This run uses the IHP SG13G2 PDK with a modified .lib file. The gates' delay, capacitance and power values were changed, so the results differ from those of the original IHP SG13G2. The other PDK files (.lef, .gds, wire RC) are unchanged.

===== src/rtl/ds_mod_da.sv =====
// -----------------------------------------------------------------------------
// ds_mod_da -- first-order delta-sigma DAC modulator (1-bit PDM output)
//
// Takes signed PCM samples over a valid/ready handshake into a one-entry
// buffer. Each sample is moved into the modulator register x once every `osr`
// modulator ticks (the sample strobe). A modulator tick (cke) occurs once every
// `div_ratio` clk cycles while `en` is high. The PDM stream drives an external
// RC reconstruction filter.
//
// Optional build macro: DSDAC_DITHER_EN
//   When defined, a 16-bit Fibonacci LFSR adds a small dither (-2..+1 LSB)
//   into the integrator sum to break idle tones on DC inputs. When undefined
//   the output is bit-exact to the plain first-order loop.
//
// Ports:
//   clk           system clock
//   rst           asynchronous, active-high reset
//   en            modulator enable (low freezes divider, osr counter, loop)
//   s_data        signed input sample (`width` bits)
//   s_valid       s_data is valid
//   s_ready       buffer empty, a sample can be accepted this cycle
//   pdm_out       PDM bitstream
//   cke_out       one-clk pulse in the first cycle a new pdm_out is visible
//   req           one-clk pulse, registered sample strobe
//   underrun      one-clk pulse when a strobe found the buffer empty
//   underrun_cnt  saturating underrun count
// -----------------------------------------------------------------------------
module ds_mod_da #(
   parameter int width     = 16,
   parameter int div_ratio = 50,
   parameter int osr       = 64
) (
   input  logic                    clk,
   input  logic                    rst,
   input  logic                    en,
   input  logic signed [width-1:0] s_data,
   input  logic                    s_valid,
   output logic                    s_ready,
   output logic                    pdm_out,
   output logic                    cke_out,
   output logic                    req,
   output logic                    underrun,
   output logic [15:0]             underrun_cnt
);

   localparam int div_w = (div_ratio > 1) ? $clog2(div_ratio) : 1;
   localparam int osr_w = (osr > 1) ? $clog2(osr) : 1;
   localparam logic [div_w-1:0] div_last = div_w'(div_ratio - 1);
   localparam logic [osr_w-1:0] osr_last = osr_w'(osr - 1);

   // Feedback levels: full-scale positive / negative, sign-extended to width+1.
   localparam logic signed [width:0] fb_pos = {2'b00, {(width-1){1'b1}}};
   localparam logic signed [width:0] fb_neg = {2'b11, {(width-1){1'b0}}};

   logic [div_w-1:0]        div_cnt;
   logic [osr_w-1:0]        osr_cnt;
   logic                    cke;
   logic                    strobe;
   logic                    xfer;
   logic                    buf_full;
   logic signed [width-1:0] buf_data;
   logic signed [width-1:0] x;
   logic signed [width:0]   fb;
   logic signed [width:0]   e;
   logic signed [width+1:0] i1;
   logic signed [width+1:0] s_sum;

   assign cke     = en && (div_cnt == div_last);
   assign strobe  = cke && (osr_cnt == osr_last);
   assign s_ready = !buf_full;
   assign xfer    = s_valid && s_ready;

`ifdef DSDAC_DITHER_EN
   logic [15:0]             lfsr;
   logic signed [width+1:0] dith;

   // lfsr[1:0] read as a 2-bit signed value gives -2..+1.
   assign dith = {{width{lfsr[1]}}, lfsr[1:0]};

   always_ff @(posedge clk or posedge rst) begin
      if (rst) begin
         lfsr <= 16'hACE1;
      end else if (cke) begin
         lfsr <= {lfsr[14:0], lfsr[15] ^ lfsr[13] ^ lfsr[12] ^ lfsr[10]};
      end
   end
`endif

   // NOTE: every signal written here is assigned on every pass, so no latch
   // can be inferred; add a default first if a branch is ever introduced.
   always_comb begin
      fb = pdm_out ? fb_pos : fb_neg;
      e  = {x[width-1], x} - fb;
`ifdef DSDAC_DITHER_EN
      s_sum = i1 + {e[width], e} + dith;
`else
      s_sum = i1 + {e[width], e};
`endif
   end

   // Tick divider, osr counter and the modulator loop, all frozen by en=0.
   // NOTE: state registers use non-blocking assignments so every register
   // samples the pre-edge values of the others, independent of block order.
   always_ff @(posedge clk or posedge rst) begin
      if (rst) begin
         div_cnt <= '0;
         osr_cnt <= '0;
         i1      <= '0;
         pdm_out <= 1'b0;
         cke_out <= 1'b0;
      end else begin
         cke_out <= cke;
         if (cke) begin
            div_cnt <= '0;
            osr_cnt <= (osr_cnt == osr_last) ? '0 : osr_cnt + 1'b1;
            i1      <= s_sum;
            pdm_out <= ~s_sum[width+1];
         end else if (en) begin
            div_cnt <= div_cnt + 1'b1;
         end
      end
   end

   // One-entry input buffer and sample strobe. The loop above reads the old x
   // on the strobe edge, so a newly loaded sample takes effect from the next
   // tick. A transfer coinciding with a strobe can only happen with the buffer
   // empty: that strobe is an underrun and the new sample stays in buf_data.
   always_ff @(posedge clk or posedge rst) begin
      if (rst) begin
         buf_full     <= 1'b0;
         buf_data     <= '0;
         x            <= '0;
         req          <= 1'b0;
         underrun     <= 1'b0;
         underrun_cnt <= '0;
      end else begin
         req      <= strobe;
         underrun <= strobe && !buf_full;
         if (strobe && buf_full) begin
            x        <= buf_data;
            buf_full <= 1'b0;
         end else if (xfer) begin
            buf_data <= s_data;
            buf_full <= 1'b1;
         end
         if (strobe && !buf_full && (underrun_cnt != 16'hFFFF)) begin
            underrun_cnt <= underrun_cnt + 16'd1;
         end
      end
   end

endmodule


===== config.mk =====
export PLATFORM = ihp-sg13g2
export DESIGN_NAME = ds_mod_da
export DESIGN_NICKNAME = d
export VERILOG_FILES = /design/src/rtl/ds_mod_da.sv
export SDC_FILE = /design/constraint.sdc
export NUM_CORES = 1
export LEC_CHECK = 0
export ABC_CLOCK_PERIOD_IN_PS = 4550
export BUFFER_PORTS_ARGS = -buffer_cell sg13g2_buf_2
export CAP_MARGIN = 20
export CORE_MARGIN = 17
export CORE_UTILIZATION = 50
export CTS_BUF_LIST = sg13g2_buf_2 sg13g2_buf_4 sg13g2_buf_8
export DETAILED_ROUTE_END_ITERATION = 12
export LIB_FILES = /design/modified/sg13g2_stdcell_typ_1p20V_25C.lib
export PLACE_DENSITY = 0.7
export SETUP_SLACK_MARGIN = 0.4
export SYNTH_ARGS = -nofsm -noshare
export SYNTH_HDL_FRONTEND = slang
export SYNTH_SLANG_ARGS = --single-unit

===== constraint.sdc =====
create_clock -name clk -period 4.55 [get_ports clk]
set_input_delay 0.2275 -clock clk [delete_from_list [all_inputs] [get_ports clk]]
set_output_delay 0.2275 -clock clk [all_outputs]
set_load 0.1 [all_outputs]

===== ihp-sg13g2_excerpts/config.mk =====
# Some lines of ihp-sg13g2/config.mk
# A value set with ?= is a default, which the design's own settings replace.
export DONT_USE_CELLS += \
sg13g2_lgcp_1 \
sg13g2_sighold \
sg13g2_slgcp_1 \
sg13g2_dfrbp_2
export CORE_MARGIN ?= 17.5
export PLACE_DENSITY ?= 0.65
export MIN_ROUTING_LAYER    ?= Metal2
export MAX_ROUTING_LAYER    ?= Metal5

===== ihp-sg13g2_excerpts/tech.lef =====
# Some lines of ihp-sg13g2/lef/sg13g2_tech.lef
LAYER Metal1
  TYPE ROUTING ;
  DIRECTION HORIZONTAL ;
  PITCH 0.42 ;
  WIDTH 0.16 ;
END Metal1
LAYER Metal2
  TYPE ROUTING ;
  DIRECTION VERTICAL ;
  PITCH 0.48 ;
  WIDTH 0.20 ;
END Metal2
LAYER Metal3
  TYPE ROUTING ;
  DIRECTION HORIZONTAL ;
  PITCH 0.42 ;
  WIDTH 0.20 ;
END Metal3
LAYER Metal4
  TYPE ROUTING ;
  DIRECTION VERTICAL ;
  PITCH 0.48 ;
  WIDTH 0.20 ;
END Metal4
LAYER Metal5
  TYPE ROUTING ;
  DIRECTION HORIZONTAL ;
  PITCH 0.42 ;
  WIDTH 0.20 ;
END Metal5
# Some lines of ihp-sg13g2/lef/sg13g2_stdcell.lef
SITE CoreSite
  CLASS CORE ;
  SIZE 0.48 BY 3.78 ;
END CoreSite

===== ihp-sg13g2_excerpts/setRC.tcl =====
# Some lines of ihp-sg13g2/setRC.tcl
# kohm/um and pF/um, for estimates until the routed wires are extracted.
set_layer_rc -layer Metal2 -resistance 2.53519E-03 -capacitance 1.69121E-04
set_layer_rc -layer Metal3 -resistance 1.54329E-03 -capacitance 1.82832E-04
set_layer_rc -layer Metal4 -resistance 6.31424E-04 -capacitance 1.66454E-04
set_layer_rc -layer Metal5 -resistance 6.84051E-04 -capacitance 8.57431E-05
set_wire_rc -signal -resistance 2.07259E-03 -capacitance 1.73072E-04
set_wire_rc -clock -resistance 2.48603E-03 -capacitance 1.44812E-04

===== ihp-sg13g2_excerpts/modified/cells.lib =====
/* Modified .lib (not the original IHP SG13G2 values) */
/* Excerpt of the modified library that the flow read. Cells: for some kinds of gate, the type with
   the most instances after synthesis. It also covers part of the worst setup path after layout.
   Delay tables are given for some arcs of that path, cut to the rows and columns near its slews and
   loads. Of an arc's conditions, only those that set its delay on the path are kept. The other
   tables are samples, cut to their first index points. Everything else is left out. */
/* /design/modified/sg13g2_stdcell_typ_1p20V_25C.lib (modified) */
library (sg13g2_stdcell_typ_1p20V_25C) {
  delay_model : table_lookup;
  capacitive_load_unit (1,pf);
  leakage_power_unit : "1pW";
  time_unit : "1ns";
  voltage_unit : "1V";
  input_threshold_pct_fall : 50;
  input_threshold_pct_rise : 50;
  nom_voltage : 1.2;
  output_threshold_pct_fall : 50;
  output_threshold_pct_rise : 50;
  slew_lower_threshold_pct_fall : 20;
  slew_lower_threshold_pct_rise : 20;
  slew_upper_threshold_pct_fall : 80;
  slew_upper_threshold_pct_rise : 80;
  power_lut_template (POWER_7x7ds1) {
    variable_1 : input_transition_time;
    variable_2 : total_output_net_capacitance;
  }
  lu_table_template (TIMING_DELAY_7x7ds1) {
    variable_1 : input_net_transition;
    variable_2 : total_output_net_capacitance;
  }
  power_lut_template (passive_POWER_7x1ds1) {
    variable_1 : input_transition_time;
  }
  cell (sg13g2_a21oi_1) {
    area : 9.072;
    cell_leakage_power : 107.608;
    pin (Y) {
      direction : "output";
      function : "!((A1*A2)+B1)";
      max_capacitance : 0.3;
    }
    pin (A1) {
      direction : "input";
      capacitance : 0.002381;
    }
    pin (A2) {
      direction : "input";
      capacitance : 0.0024091;
    }
    pin (B1) {
      direction : "input";
      capacitance : 0.00227385;
    }
  }
  cell (sg13g2_a22oi_1) {
    area : 10.8486;
    pin (Y) {
      direction : "output";
      function : "!((A1*A2)+(B1*B2))";
      max_capacitance : 0.3;
      timing () {
        related_pin : "A1";
        timing_sense : negative_unate;
        timing_type : combinational;
        when : "(A2 * B1)";
        cell_fall (TIMING_DELAY_7x7ds1) {
          index_1 ("0.174, 0.3294");
          index_2 ("0.001, 0.0234");
          values ( \
            "0.107078, 0.243222", \
            "0.138932, 0.309487" \
          );
        }
      }
    }
    pin (A1) {
      direction : "input";
      capacitance : 0.00245185;
    }
    pin (A2) {
      direction : "input";
      capacitance : 0.0024456;
    }
    pin (B1) {
      direction : "input";
      capacitance : 0.00239992;
    }
    pin (B2) {
      direction : "input";
      capacitance : 0.00238216;
    }
  }
  cell (sg13g2_and2_1) {
    area : 9.072;
    cell_leakage_power : 119.721;
    pin (X) {
      direction : "output";
      function : "(A*B)";
      max_capacitance : 0.3;
    }
    pin (A) {
      direction : "input";
      capacitance : 0.00213575;
    }
    pin (B) {
      direction : "input";
      capacitance : 0.00213034;
    }
  }
  cell (sg13g2_and4_1) {
    area : 14.5152;
    pin (X) {
      direction : "output";
      function : "(A*B*C*D)";
      max_capacitance : 0.3;
      timing () {
        related_pin : "C";
        timing_sense : positive_unate;
        timing_type : combinational;
        cell_fall (TIMING_DELAY_7x7ds1) {
          index_1 ("0.0966, 0.174");
          index_2 ("0.001, 0.0234, 0.039");
          values ( \
            "0.0882596, 0.135171, 0.163085", \
            "0.109361, 0.15751, 0.185449" \
          );
        }
      }
    }
    pin (A) {
      direction : "input";
      capacitance : 0.00199061;
    }
    pin (B) {
      direction : "input";
      capacitance : 0.00209646;
    }
    pin (C) {
      direction : "input";
      capacitance : 0.0020926;
    }
    pin (D) {
      direction : "input";
      capacitance : 0.00209929;
    }
  }
  cell (sg13g2_buf_1) {
    area : 7.2576;
    cell_leakage_power : 164.372;
    pin (X) {
      direction : "output";
      function : "A";
      max_capacitance : 0.3;
      timing () {
        related_pin : "A";
        timing_sense : positive_unate;
        timing_type : combinational;
        cell_rise (TIMING_DELAY_7x7ds1) {
          index_1 ("0.0186, 0.0966");
          index_2 ("0.001, 0.0234");
          values ( \
            "0.0472159, 0.109549", \
            "0.0788256, 0.141767" \
          );
        }
      }
    }
    pin (A) {
      direction : "input";
      capacitance : 0.00185598;
    }
  }
  cell (sg13g2_dfrbpq_1) {
    area : 48.9888;
    cell_leakage_power : 806.615;
    pin (Q) {
      direction : "output";
      function : "IQ";
      max_capacitance : 0.3;
      timing () {
        related_pin : "CLK";
        timing_sense : non_unate;
        timing_type : rising_edge;
        cell_rise (TIMING_DELAY_7x7ds1) {
          index_1 ("0.0186, 0.0966");
          index_2 ("0.0234, 0.039");
          values ( \
            "0.230418, 0.275467", \
            "0.27009, 0.315259" \
          );
        }
      }
    }
    pin (CLK) {
      direction : "input";
      capacitance : 0.00232653;
      internal_power () {
        rise_power (passive_POWER_7x1ds1) {
          index_1 ("0.0186, 0.0966");
          values ( \
            "0.0160179, 0.0154577" \
          );
        }
      }
    }
    pin (D) {
      direction : "input";
      capacitance : 0.00119248;
    }
    pin (RESET_B) {
      direction : "input";
      capacitance : 0.00427279;
    }
    ff (IQ,IQN) {
      clear : "RESET_B'";
      clocked_on : "CLK";
      next_state : "D";
    }
  }
  cell (sg13g2_inv_1) {
    area : 5.4432;
    cell_leakage_power : 62.3732;
    pin (Y) {
      direction : "output";
      function : "!(A)";
      max_capacitance : 0.3;
      timing () {
        related_pin : "A";
        timing_sense : negative_unate;
        timing_type : combinational;
        cell_rise (TIMING_DELAY_7x7ds1) {
          index_1 ("0.0186, 0.0966, 0.174");
          index_2 ("0.001, 0.0234, 0.039");
          values ( \
            "0.0213873, 0.0882928, 0.133262", \
            "0.0414267, 0.132474, 0.179236", \
            "0.0514377, 0.167471, 0.219686" \
          );
        }
      }
    }
    pin (A) {
      direction : "input";
      capacitance : 0.00223661;
    }
  }
  cell (sg13g2_mux2_1) {
    area : 18.144;
    cell_leakage_power : 413.85;
    pin (X) {
      direction : "output";
      function : "(!S*A0)+(S*A1)";
      max_capacitance : 0.3;
      timing () {
        related_pin : "A0";
        timing_sense : positive_unate;
        timing_type : combinational;
        cell_rise (TIMING_DELAY_7x7ds1) {
          index_1 ("0.0186, 0.0966");
          index_2 ("0.001, 0.0234, 0.039");
          values ( \
            "0.0598771, 0.1134, 0.147043", \
            "0.0867929, 0.140568, 0.174284" \
          );
        }
      }
      internal_power () {
        related_pin : "S";
        rise_power (POWER_7x7ds1) {
          index_1 ("0.0186, 0.0966");
          index_2 ("0.001, 0.0234");
          values ( \
            "0.0111644, 0.0116326", \
            "0.0110521, 0.0114965" \
          );
        }
      }
    }
    pin (A0) {
      direction : "input";
      capacitance : 0.00269713;
    }
    pin (A1) {
      direction : "input";
      capacitance : 0.00279807;
    }
    pin (S) {
      direction : "input";
      capacitance : 0.0048988;
    }
  }
  cell (sg13g2_nand2_1) {
    area : 7.2576;
    cell_leakage_power : 77.9958;
    pin (Y) {
      direction : "output";
      function : "!(A*B)";
      max_capacitance : 0.3;
    }
    pin (A) {
      direction : "input";
      capacitance : 0.0026262;
    }
    pin (B) {
      direction : "input";
      capacitance : 0.00271009;
    }
  }
  cell (sg13g2_nand4_1) {
    area : 10.8864;
    pin (Y) {
      direction : "output";
      function : "!(A*B*C*D)";
      max_capacitance : 0.3;
      timing () {
        related_pin : "A";
        timing_sense : negative_unate;
        timing_type : combinational;
        cell_fall (TIMING_DELAY_7x7ds1) {
          index_1 ("0.0966, 0.174");
          index_2 ("0.001, 0.0234, 0.039");
          values ( \
            "0.0641285, 0.207516, 0.302198", \
            "0.0783113, 0.233114, 0.328392" \
          );
        }
      }
    }
    pin (A) {
      direction : "input";
      capacitance : 0.00261264;
    }
    pin (B) {
      direction : "input";
      capacitance : 0.00273941;
    }
    pin (C) {
      direction : "input";
      capacitance : 0.00275645;
    }
    pin (D) {
      direction : "input";
      capacitance : 0.0027294;
    }
  }
  cell (sg13g2_nor2_1) {
    area : 7.2576;
    cell_leakage_power : 81.265;
    pin (Y) {
      direction : "output";
      function : "!(A+B)";
      max_capacitance : 0.3;
    }
    pin (A) {
      direction : "input";
      capacitance : 0.00352719;
    }
    pin (B) {
      direction : "input";
      capacitance : 0.00338611;
    }
  }
  cell (sg13g2_nor3_2) {
    area : 16.3296;
    pin (Y) {
      direction : "output";
      function : "!(A+B+C)";
      max_capacitance : 0.6;
      timing () {
        related_pin : "B";
        timing_sense : negative_unate;
        timing_type : combinational;
        cell_rise (TIMING_DELAY_7x7ds1) {
          index_1 ("0.174, 0.3294");
          index_2 ("0.001, 0.0468");
          values ( \
            "0.0820059, 0.256493", \
            "0.0962354, 0.295994" \
          );
        }
      }
    }
    pin (A) {
      direction : "input";
      capacitance : 0.00668124;
    }
    pin (B) {
      direction : "input";
      capacitance : 0.00667209;
    }
    pin (C) {
      direction : "input";
      capacitance : 0.00646335;
    }
  }
  cell (sg13g2_o21ai_1) {
    area : 9.072;
    cell_leakage_power : 122.841;
    pin (Y) {
      direction : "output";
      function : "!((A1+A2)*B1)";
      max_capacitance : 0.3;
      timing () {
        related_pin : "A1";
        timing_sense : negative_unate;
        timing_type : combinational;
        cell_rise (TIMING_DELAY_7x7ds1) {
          index_1 ("0.0186, 0.0966");
          index_2 ("0.001, 0.0234");
          values ( \
            "0.0528048, 0.176665", \
            "0.0753252, 0.202265" \
          );
        }
      }
    }
    pin (A1) {
      direction : "input";
      capacitance : 0.00273096;
    }
    pin (A2) {
      direction : "input";
      capacitance : 0.00270589;
    }
    pin (B1) {
      direction : "input";
      capacitance : 0.0025998;
    }
  }
  cell (sg13g2_or4_1) {
    area : 14.5152;
    cell_leakage_power : 170.029;
    pin (X) {
      direction : "output";
      function : "(A+B+C+D)";
      max_capacitance : 0.3;
      timing () {
        related_pin : "D";
        timing_sense : positive_unate;
        timing_type : combinational;
        cell_rise (TIMING_DELAY_7x7ds1) {
          index_1 ("0.0966, 0.174, 0.3294");
          index_2 ("0.001, 0.0234");
          values ( \
            "0.0794181, 0.135983", \
            "0.0990612, 0.156814", \
            "0.126726, 0.187237" \
          );
        }
      }
    }
    pin (A) {
      direction : "input";
      capacitance : 0.00235494;
    }
    pin (B) {
      direction : "input";
      capacitance : 0.00227241;
    }
    pin (C) {
      direction : "input";
      capacitance : 0.00224259;
    }
    pin (D) {
      direction : "input";
      capacitance : 0.00216788;
    }
  }
  cell (sg13g2_xnor2_1) {
    area : 14.5152;
    cell_leakage_power : 344.738;
    pin (Y) {
      direction : "output";
      function : "!(A^B)";
      max_capacitance : 0.3;
      timing () {
        related_pin : "B";
        timing_sense : non_unate;
        timing_type : combinational;
        cell_rise (TIMING_DELAY_7x7ds1) {
          index_1 ("0.174, 0.3294");
          index_2 ("0.001, 0.0234");
          values ( \
            "0.0857321, 0.230457", \
            "0.107831, 0.285658" \
          );
        }
      }
      internal_power () {
        related_pin : "B";
        rise_power (POWER_7x7ds1) {
          index_1 ("0.0186, 0.0966, 0.174");
          index_2 ("0.001, 0.0234");
          values ( \
            "0.00668191, 0.00665414", \
            "0.00639867, 0.0065311", \
            "0.00640336, 0.00654281" \
          );
        }
      }
    }
    pin (A) {
      direction : "input";
      capacitance : 0.00505961;
    }
    pin (B) {
      direction : "input";
      capacitance : 0.00457948;
    }
  }
}

The following results are with the modified .lib, not the original.
Cells and area after synthesis, for the excerpt's cell types
{"cell": "dfrbpq_1", "count": 83, "area_um2": 4066.1}
{"cell": "xnor2_1", "count": 44, "area_um2": 638.7}
{"cell": "nand2_1", "count": 40, "area_um2": 290.3}
{"cell": "nor2_1", "count": 38, "area_um2": 275.8}
{"cell": "mux2_1", "count": 35, "area_um2": 635.0}
{"cell": "o21ai_1", "count": 30, "area_um2": 272.2}
{"cell": "buf_1", "count": 29, "area_um2": 210.5}
{"cell": "a21oi_1", "count": 23, "area_um2": 208.7}
{"cell": "nand4_1", "count": 22, "area_um2": 239.5}
{"cell": "inv_1", "count": 21, "area_um2": 114.3}
{"cell": "and2_1", "count": 17, "area_um2": 154.2}
{"cell": "and4_1", "count": 8, "area_um2": 116.1}
{"cell": "a22oi_1", "count": 5, "area_um2": 54.2}
{"cell": "or4_1", "count": 4, "area_um2": 58.1}
{"cell": "nor3_2", "count": 1, "area_um2": 16.3}
{"cell": "types not in the excerpt (22)", "count": 134, "area_um2": 1796.3}
{"cell": "total", "count": 534, "area_um2": 9146.2}

Slew, load and delay along the final worst setup path
Loads are pin plus wire capacitance. Wire resistance can move a delay away from a plain table lookup.
{"block": "layout_path_start", "path_kind": "flip-flop to flip-flop", "launch_clock_arrival_ns": 0.2841}
{"cell": "dfrbpq_1", "arc": "CLK->Q", "edges": "rise->rise", "input_wire_delay_ns": 0.0000, "input_slew_ns": 0.0292, "fanout": 7, "load_cap_pF": 0.0382, "arc_delay_ns": 0.2779, "t_out_ns": 0.5620}
{"cell": "nand4_1", "arc": "A->Y", "edges": "rise->fall", "input_wire_delay_ns": 0.0011, "input_slew_ns": 0.1662, "fanout": 3, "load_cap_pF": 0.0235, "arc_delay_ns": 0.2313, "t_out_ns": 0.7944}
{"cell": "nor3_2", "arc": "B->Y", "edges": "fall->rise", "input_wire_delay_ns": 0.0002, "input_slew_ns": 0.2214, "fanout": 6, "load_cap_pF": 0.0292, "arc_delay_ns": 0.1982, "t_out_ns": 0.9929}
{"cell": "xnor2_1", "arc": "B->Y", "edges": "rise->rise", "input_wire_delay_ns": 0.0005, "input_slew_ns": 0.1782, "fanout": 3, "load_cap_pF": 0.0152, "arc_delay_ns": 0.1785, "t_out_ns": 1.1719}
{"cell": "nand3_1", "arc": "C->Y", "edges": "rise->fall", "input_wire_delay_ns": 0.0001, "input_slew_ns": 0.1546, "fanout": 2, "load_cap_pF": 0.0104, "arc_delay_ns": 0.1213, "t_out_ns": 1.2933}
{"cell": "a221oi_1", "arc": "A2->Y", "edges": "fall->rise", "input_wire_delay_ns": 0.0002, "input_slew_ns": 0.0874, "fanout": 1, "load_cap_pF": 0.0082, "arc_delay_ns": 0.2325, "t_out_ns": 1.5260}
{"cell": "a22oi_1", "arc": "A1->Y", "edges": "rise->fall", "input_wire_delay_ns": 0.0001, "input_slew_ns": 0.1853, "fanout": 5, "load_cap_pF": 0.0189, "arc_delay_ns": 0.2202, "t_out_ns": 1.7463}
{"cell": "and4_1", "arc": "C->X", "edges": "fall->fall", "input_wire_delay_ns": 0.0002, "input_slew_ns": 0.1712, "fanout": 2, "load_cap_pF": 0.0110, "arc_delay_ns": 0.1299, "t_out_ns": 1.8764}
{"cell": "nor4_2", "arc": "B->Y", "edges": "fall->rise", "input_wire_delay_ns": 0.0001, "input_slew_ns": 0.0386, "fanout": 4, "load_cap_pF": 0.0142, "arc_delay_ns": 0.1519, "t_out_ns": 2.0285}
{"cell": "or4_1", "arc": "D->X", "edges": "rise->rise", "input_wire_delay_ns": 0.0002, "input_slew_ns": 0.1376, "fanout": 3, "load_cap_pF": 0.0124, "arc_delay_ns": 0.1190, "t_out_ns": 2.1477}
{"cell": "a21o_1", "arc": "A1->X", "edges": "rise->rise", "input_wire_delay_ns": 0.0001, "input_slew_ns": 0.0523, "fanout": 1, "load_cap_pF": 0.0036, "arc_delay_ns": 0.1161, "t_out_ns": 2.2638}
{"cell": "nand3_1", "arc": "B->Y", "edges": "rise->fall", "input_wire_delay_ns": 0.0000, "input_slew_ns": 0.0352, "fanout": 1, "load_cap_pF": 0.0031, "arc_delay_ns": 0.0554, "t_out_ns": 2.3193}
{"block": "layout_capture", "arrival_time_ns": 2.3193, "t_required_ns": 4.7120, "path_slack_ns": 2.3927}

The following results are with the modified .lib, not the original.
==> results.md <==
- Status: finished with violations
- Violated checks: fanout limit
- # IOs: 41
- Leak: 622 nW
- Drt pass-1 iters: 4
- YS warnings: 1
- Fillers: 977
- Post-synthesis sequential area ratio: 44.5%
- ANT cells: 0
- Share of cells above drive strength 1: 11.6%
- DR DRC count: 0
- PostCTS Resize Cnt: 0
- Flop2flop setup slack: 2.39 ns
- Starting Density: approximately 51%
- CP required: 4.71 ns
- Final Cycle Share: 47.4%
- Gr usage total: 6.89%
- Max-fanout violation count: 1
- Placeable core area: 17800 um2
- Tapcells: 0
- RSZ-0062 raised after global routing: false
- Hold crit path type: in2reg
- Syn avg cell area: 17.1 um2
- Worst slew margin: between 80% and 90%
- CTS Sinks: slightly above 80
- Vias: 3864
- Hold slack final: a little under 0.08 ns
- Routability congestion estimate: 0.509
- Area Overhead vs Synth: 3.55%
- Via-to-Cell Ratio: 6.62
- Cts hold-fix bufs: 0
- Worst Path Arrival: 2.32 ns
- First-pass GRT wire length: 23300 um
- CTS tree: built
- # port buffers: 40
- Worst-Skew Late Latency: 0.29 ns
- Drt total wl: 14100 um
- Post-Syn Nets: 554
- #FFs+latches synth: 83
- Maximum number of pins on one net before global-route repair: 17
- FMAX: 464 MHz
- PD cells: 210 nW/um2
- Final Hold Vio Count: 0
- Detail Route Metal4 WL: around 290 um
- First DRT Iteration DRCs: 190
- Routed len/inst: around 24 um
- Crit path max fanout: 7
- Vias in the first global route: 3806
- Setup violators final: 0
- Die ar.: roughly 29000 um2
- CTS Root Cell: buf_4
- Nets: 593
- Overall power: 1.99 mW
- Metal2 WL: 7740 um
- HPWL after DPL: 10900 um
- Initial antenna violation count: 0
- Syn Inst Count: 534
- Placement Rows: 35
- Depth of the CTS H-tree: 4
- CTS Buffer Depth: 2
- Most used DFF post-synth: dfrbpq_1
- Netlist cell types: 37
- Post-Synthesis Cell Area: 9150 um2
- Routed length on Metal3: 6100 um
- CP endpoint kind: flop
- Min cycle time layout: 2.16 ns
- Worst-path clk slew: 0.03 ns
- ANT nets after route: 0
- Die W: 169 um
- Setup_tns: 0 ns
- Worst clock skew: 0.00622 ns
- Biggest area consumer among synthesized cells: dfrbpq_1
- Crit path launch type: flop
- Top post-synthesis cells by area: dfrbpq_1 44%, xnor2_1 7.0%, mux2_1 6.9%
- Max-Cap Viols: 0
- Post-CTS Setup Repair Bufs: 0
- Slew @ Worst Pin: 0.347 ns
- Yosys top cell area share: between 40% and 50%
- CTS Buf Count: 17
- Final global-route overflow total: 0
- WS Path Type: reg2reg
- Peak supply drop: 3.44 mV
- Die H: 169 um
- Slew Limit Fails: 0
## layout make-up
type | count | area (um2) | share of cell area (%)
Sequential cell | 83 | 4070 | 42.9
Multi-Input combinational cell | 378 | 4230 | 44.7
Timing Repair Buffer | 72 | 595 | 6.28
Clock buffer | 17 | 392 | 4.14
Inverter | 21 | 114 | 1.21
Clock inverter | 13 | 70.8 | 0.747
## logic make-up (layout without fill, tap and decap cells)
logic type	count (synthesis)	after routing	synth area share, %
AO/OA/AOI/OAI	76	76	8.59
XOR/XNOR	59	59	9.36
buffers and inverters	73	123	9.26
flip-flops	83	83	44.5
multiplexers	35	35	6.94
AND/OR/NAND/NOR	208	208	21.4
## through the flow
stage / util (%) / cells / setup slack [ns] / cell area [um2]
final: 53.1 / 584 / 2.39 / 9470
after global routing: 53.1 / 584 / 2.21 / 9470
after CTS: 53.1 / 584 / 2.41 / 9470
after detailed placement: 50.5 / 554 / 2.43 / 9010
after global placement: 50.5 / 554 / 2.49 / 9010
after floorplan: - / 534 / 2.38 / 9150
## where the power goes
part	total (mW)	switching, mW	internal, mW
logic	0.0536	0.0258	0.0277
clock network	0.438	0.172	0.266
registers	1.50	0.0178	1.48
total	1.99	0.215	1.77
## routing by layer
layer   part of all wire [%]  track usage, %  vias to the layer above
Metal3                    43            10.7                       91
Metal1                     -               -                     1978
Metal5                     0               0                        -
Metal4                   2.1          0.0635                        0
Metal2                    55            17.6                     1795
## state kept, by name, summed over array words and instances, names as in the netlist
name          count
buf_data         16
buf_full          1
cke_out           1
div_cnt           6
i1               18
osr_cnt           6
pdm_out           1
req               1
underrun          1
underrun_cnt     16
x                16
## synthesized netlist by cell type, types with 2 or more instances
| cell | instances |
|---|---|
| a21o_1 | 6 |
| a21oi_1 | 23 |
| a21oi_2 | 3 |
| a221oi_1 | 8 |
| a22oi_1 | 5 |
| and2_1 | 17 |
| and3_1 | 9 |
| and4_1 | 8 |
| buf_1 | 29 |
| buf_16 | 4 |
| buf_2 | 3 |
| buf_4 | 7 |
| buf_8 | 9 |
| dfrbpq_1 | 83 |
| inv_1 | 21 |
| mux2_1 | 35 |
| nand2_1 | 40 |
| nand2b_1 | 7 |
| nand3_1 | 24 |
| nand3b_1 | 3 |
| nand4_1 | 22 |
| nor2_1 | 38 |
| nor2b_1 | 6 |
| nor3_1 | 13 |
| nor4_1 | 2 |
| nor4_2 | 2 |
| o21ai_1 | 30 |
| or2_1 | 4 |
| or2_2 | 2 |
| or3_1 | 4 |
| or4_1 | 4 |
| xnor2_1 | 44 |
| xor2_1 | 15 |
## critical path, cell delays in order, from the launching register on
cell and delay (ns):
dfrbpq_1 0.28, nand4_1 0.23, nor3_2 0.20, xnor2_1 0.18, nand3_1 0.12, a221oi_1 0.23, a22oi_1 0.22, and4_1 0.13
nor4_2 0.15, or4_1 0.12, a21o_1 0.12, nand3_1 0.06
## path summary, 6_finish.rpt
kind                         endpoint  cells past startpoint        from
min in group asynchronous        x[8]                      2         rst
hold / removal             div_cnt[0]                      2          en
hold reg to reg            div_cnt[0]                      1  div_cnt[0]
setup / recovery              pdm_out                     11        x[3]
max in group asynchronous        x[2]                      5         rst
setup reg to reg              pdm_out                     11        x[3]
## layout by cell type, fill, tap and decap left out, types with 9 or more instances in the layout
master	netlist	layout
nand4_1	22	22
buf_8	9	16
o21ai_1	30	30
and2_1	17	17
nor3_1	13	13
xor2_1	15	15
nor2_1	38	38
buf_2	3	40
a21oi_1	23	23
dfrbpq_1	83	83
nand3_1	24	24
nand2_1	40	40
inv_1	21	34
xnor2_1	44	44
mux2_1	35	35
and3_1	9	9
buf_1	29	32
No activity file was read; power rests on OpenSTA's default activity.
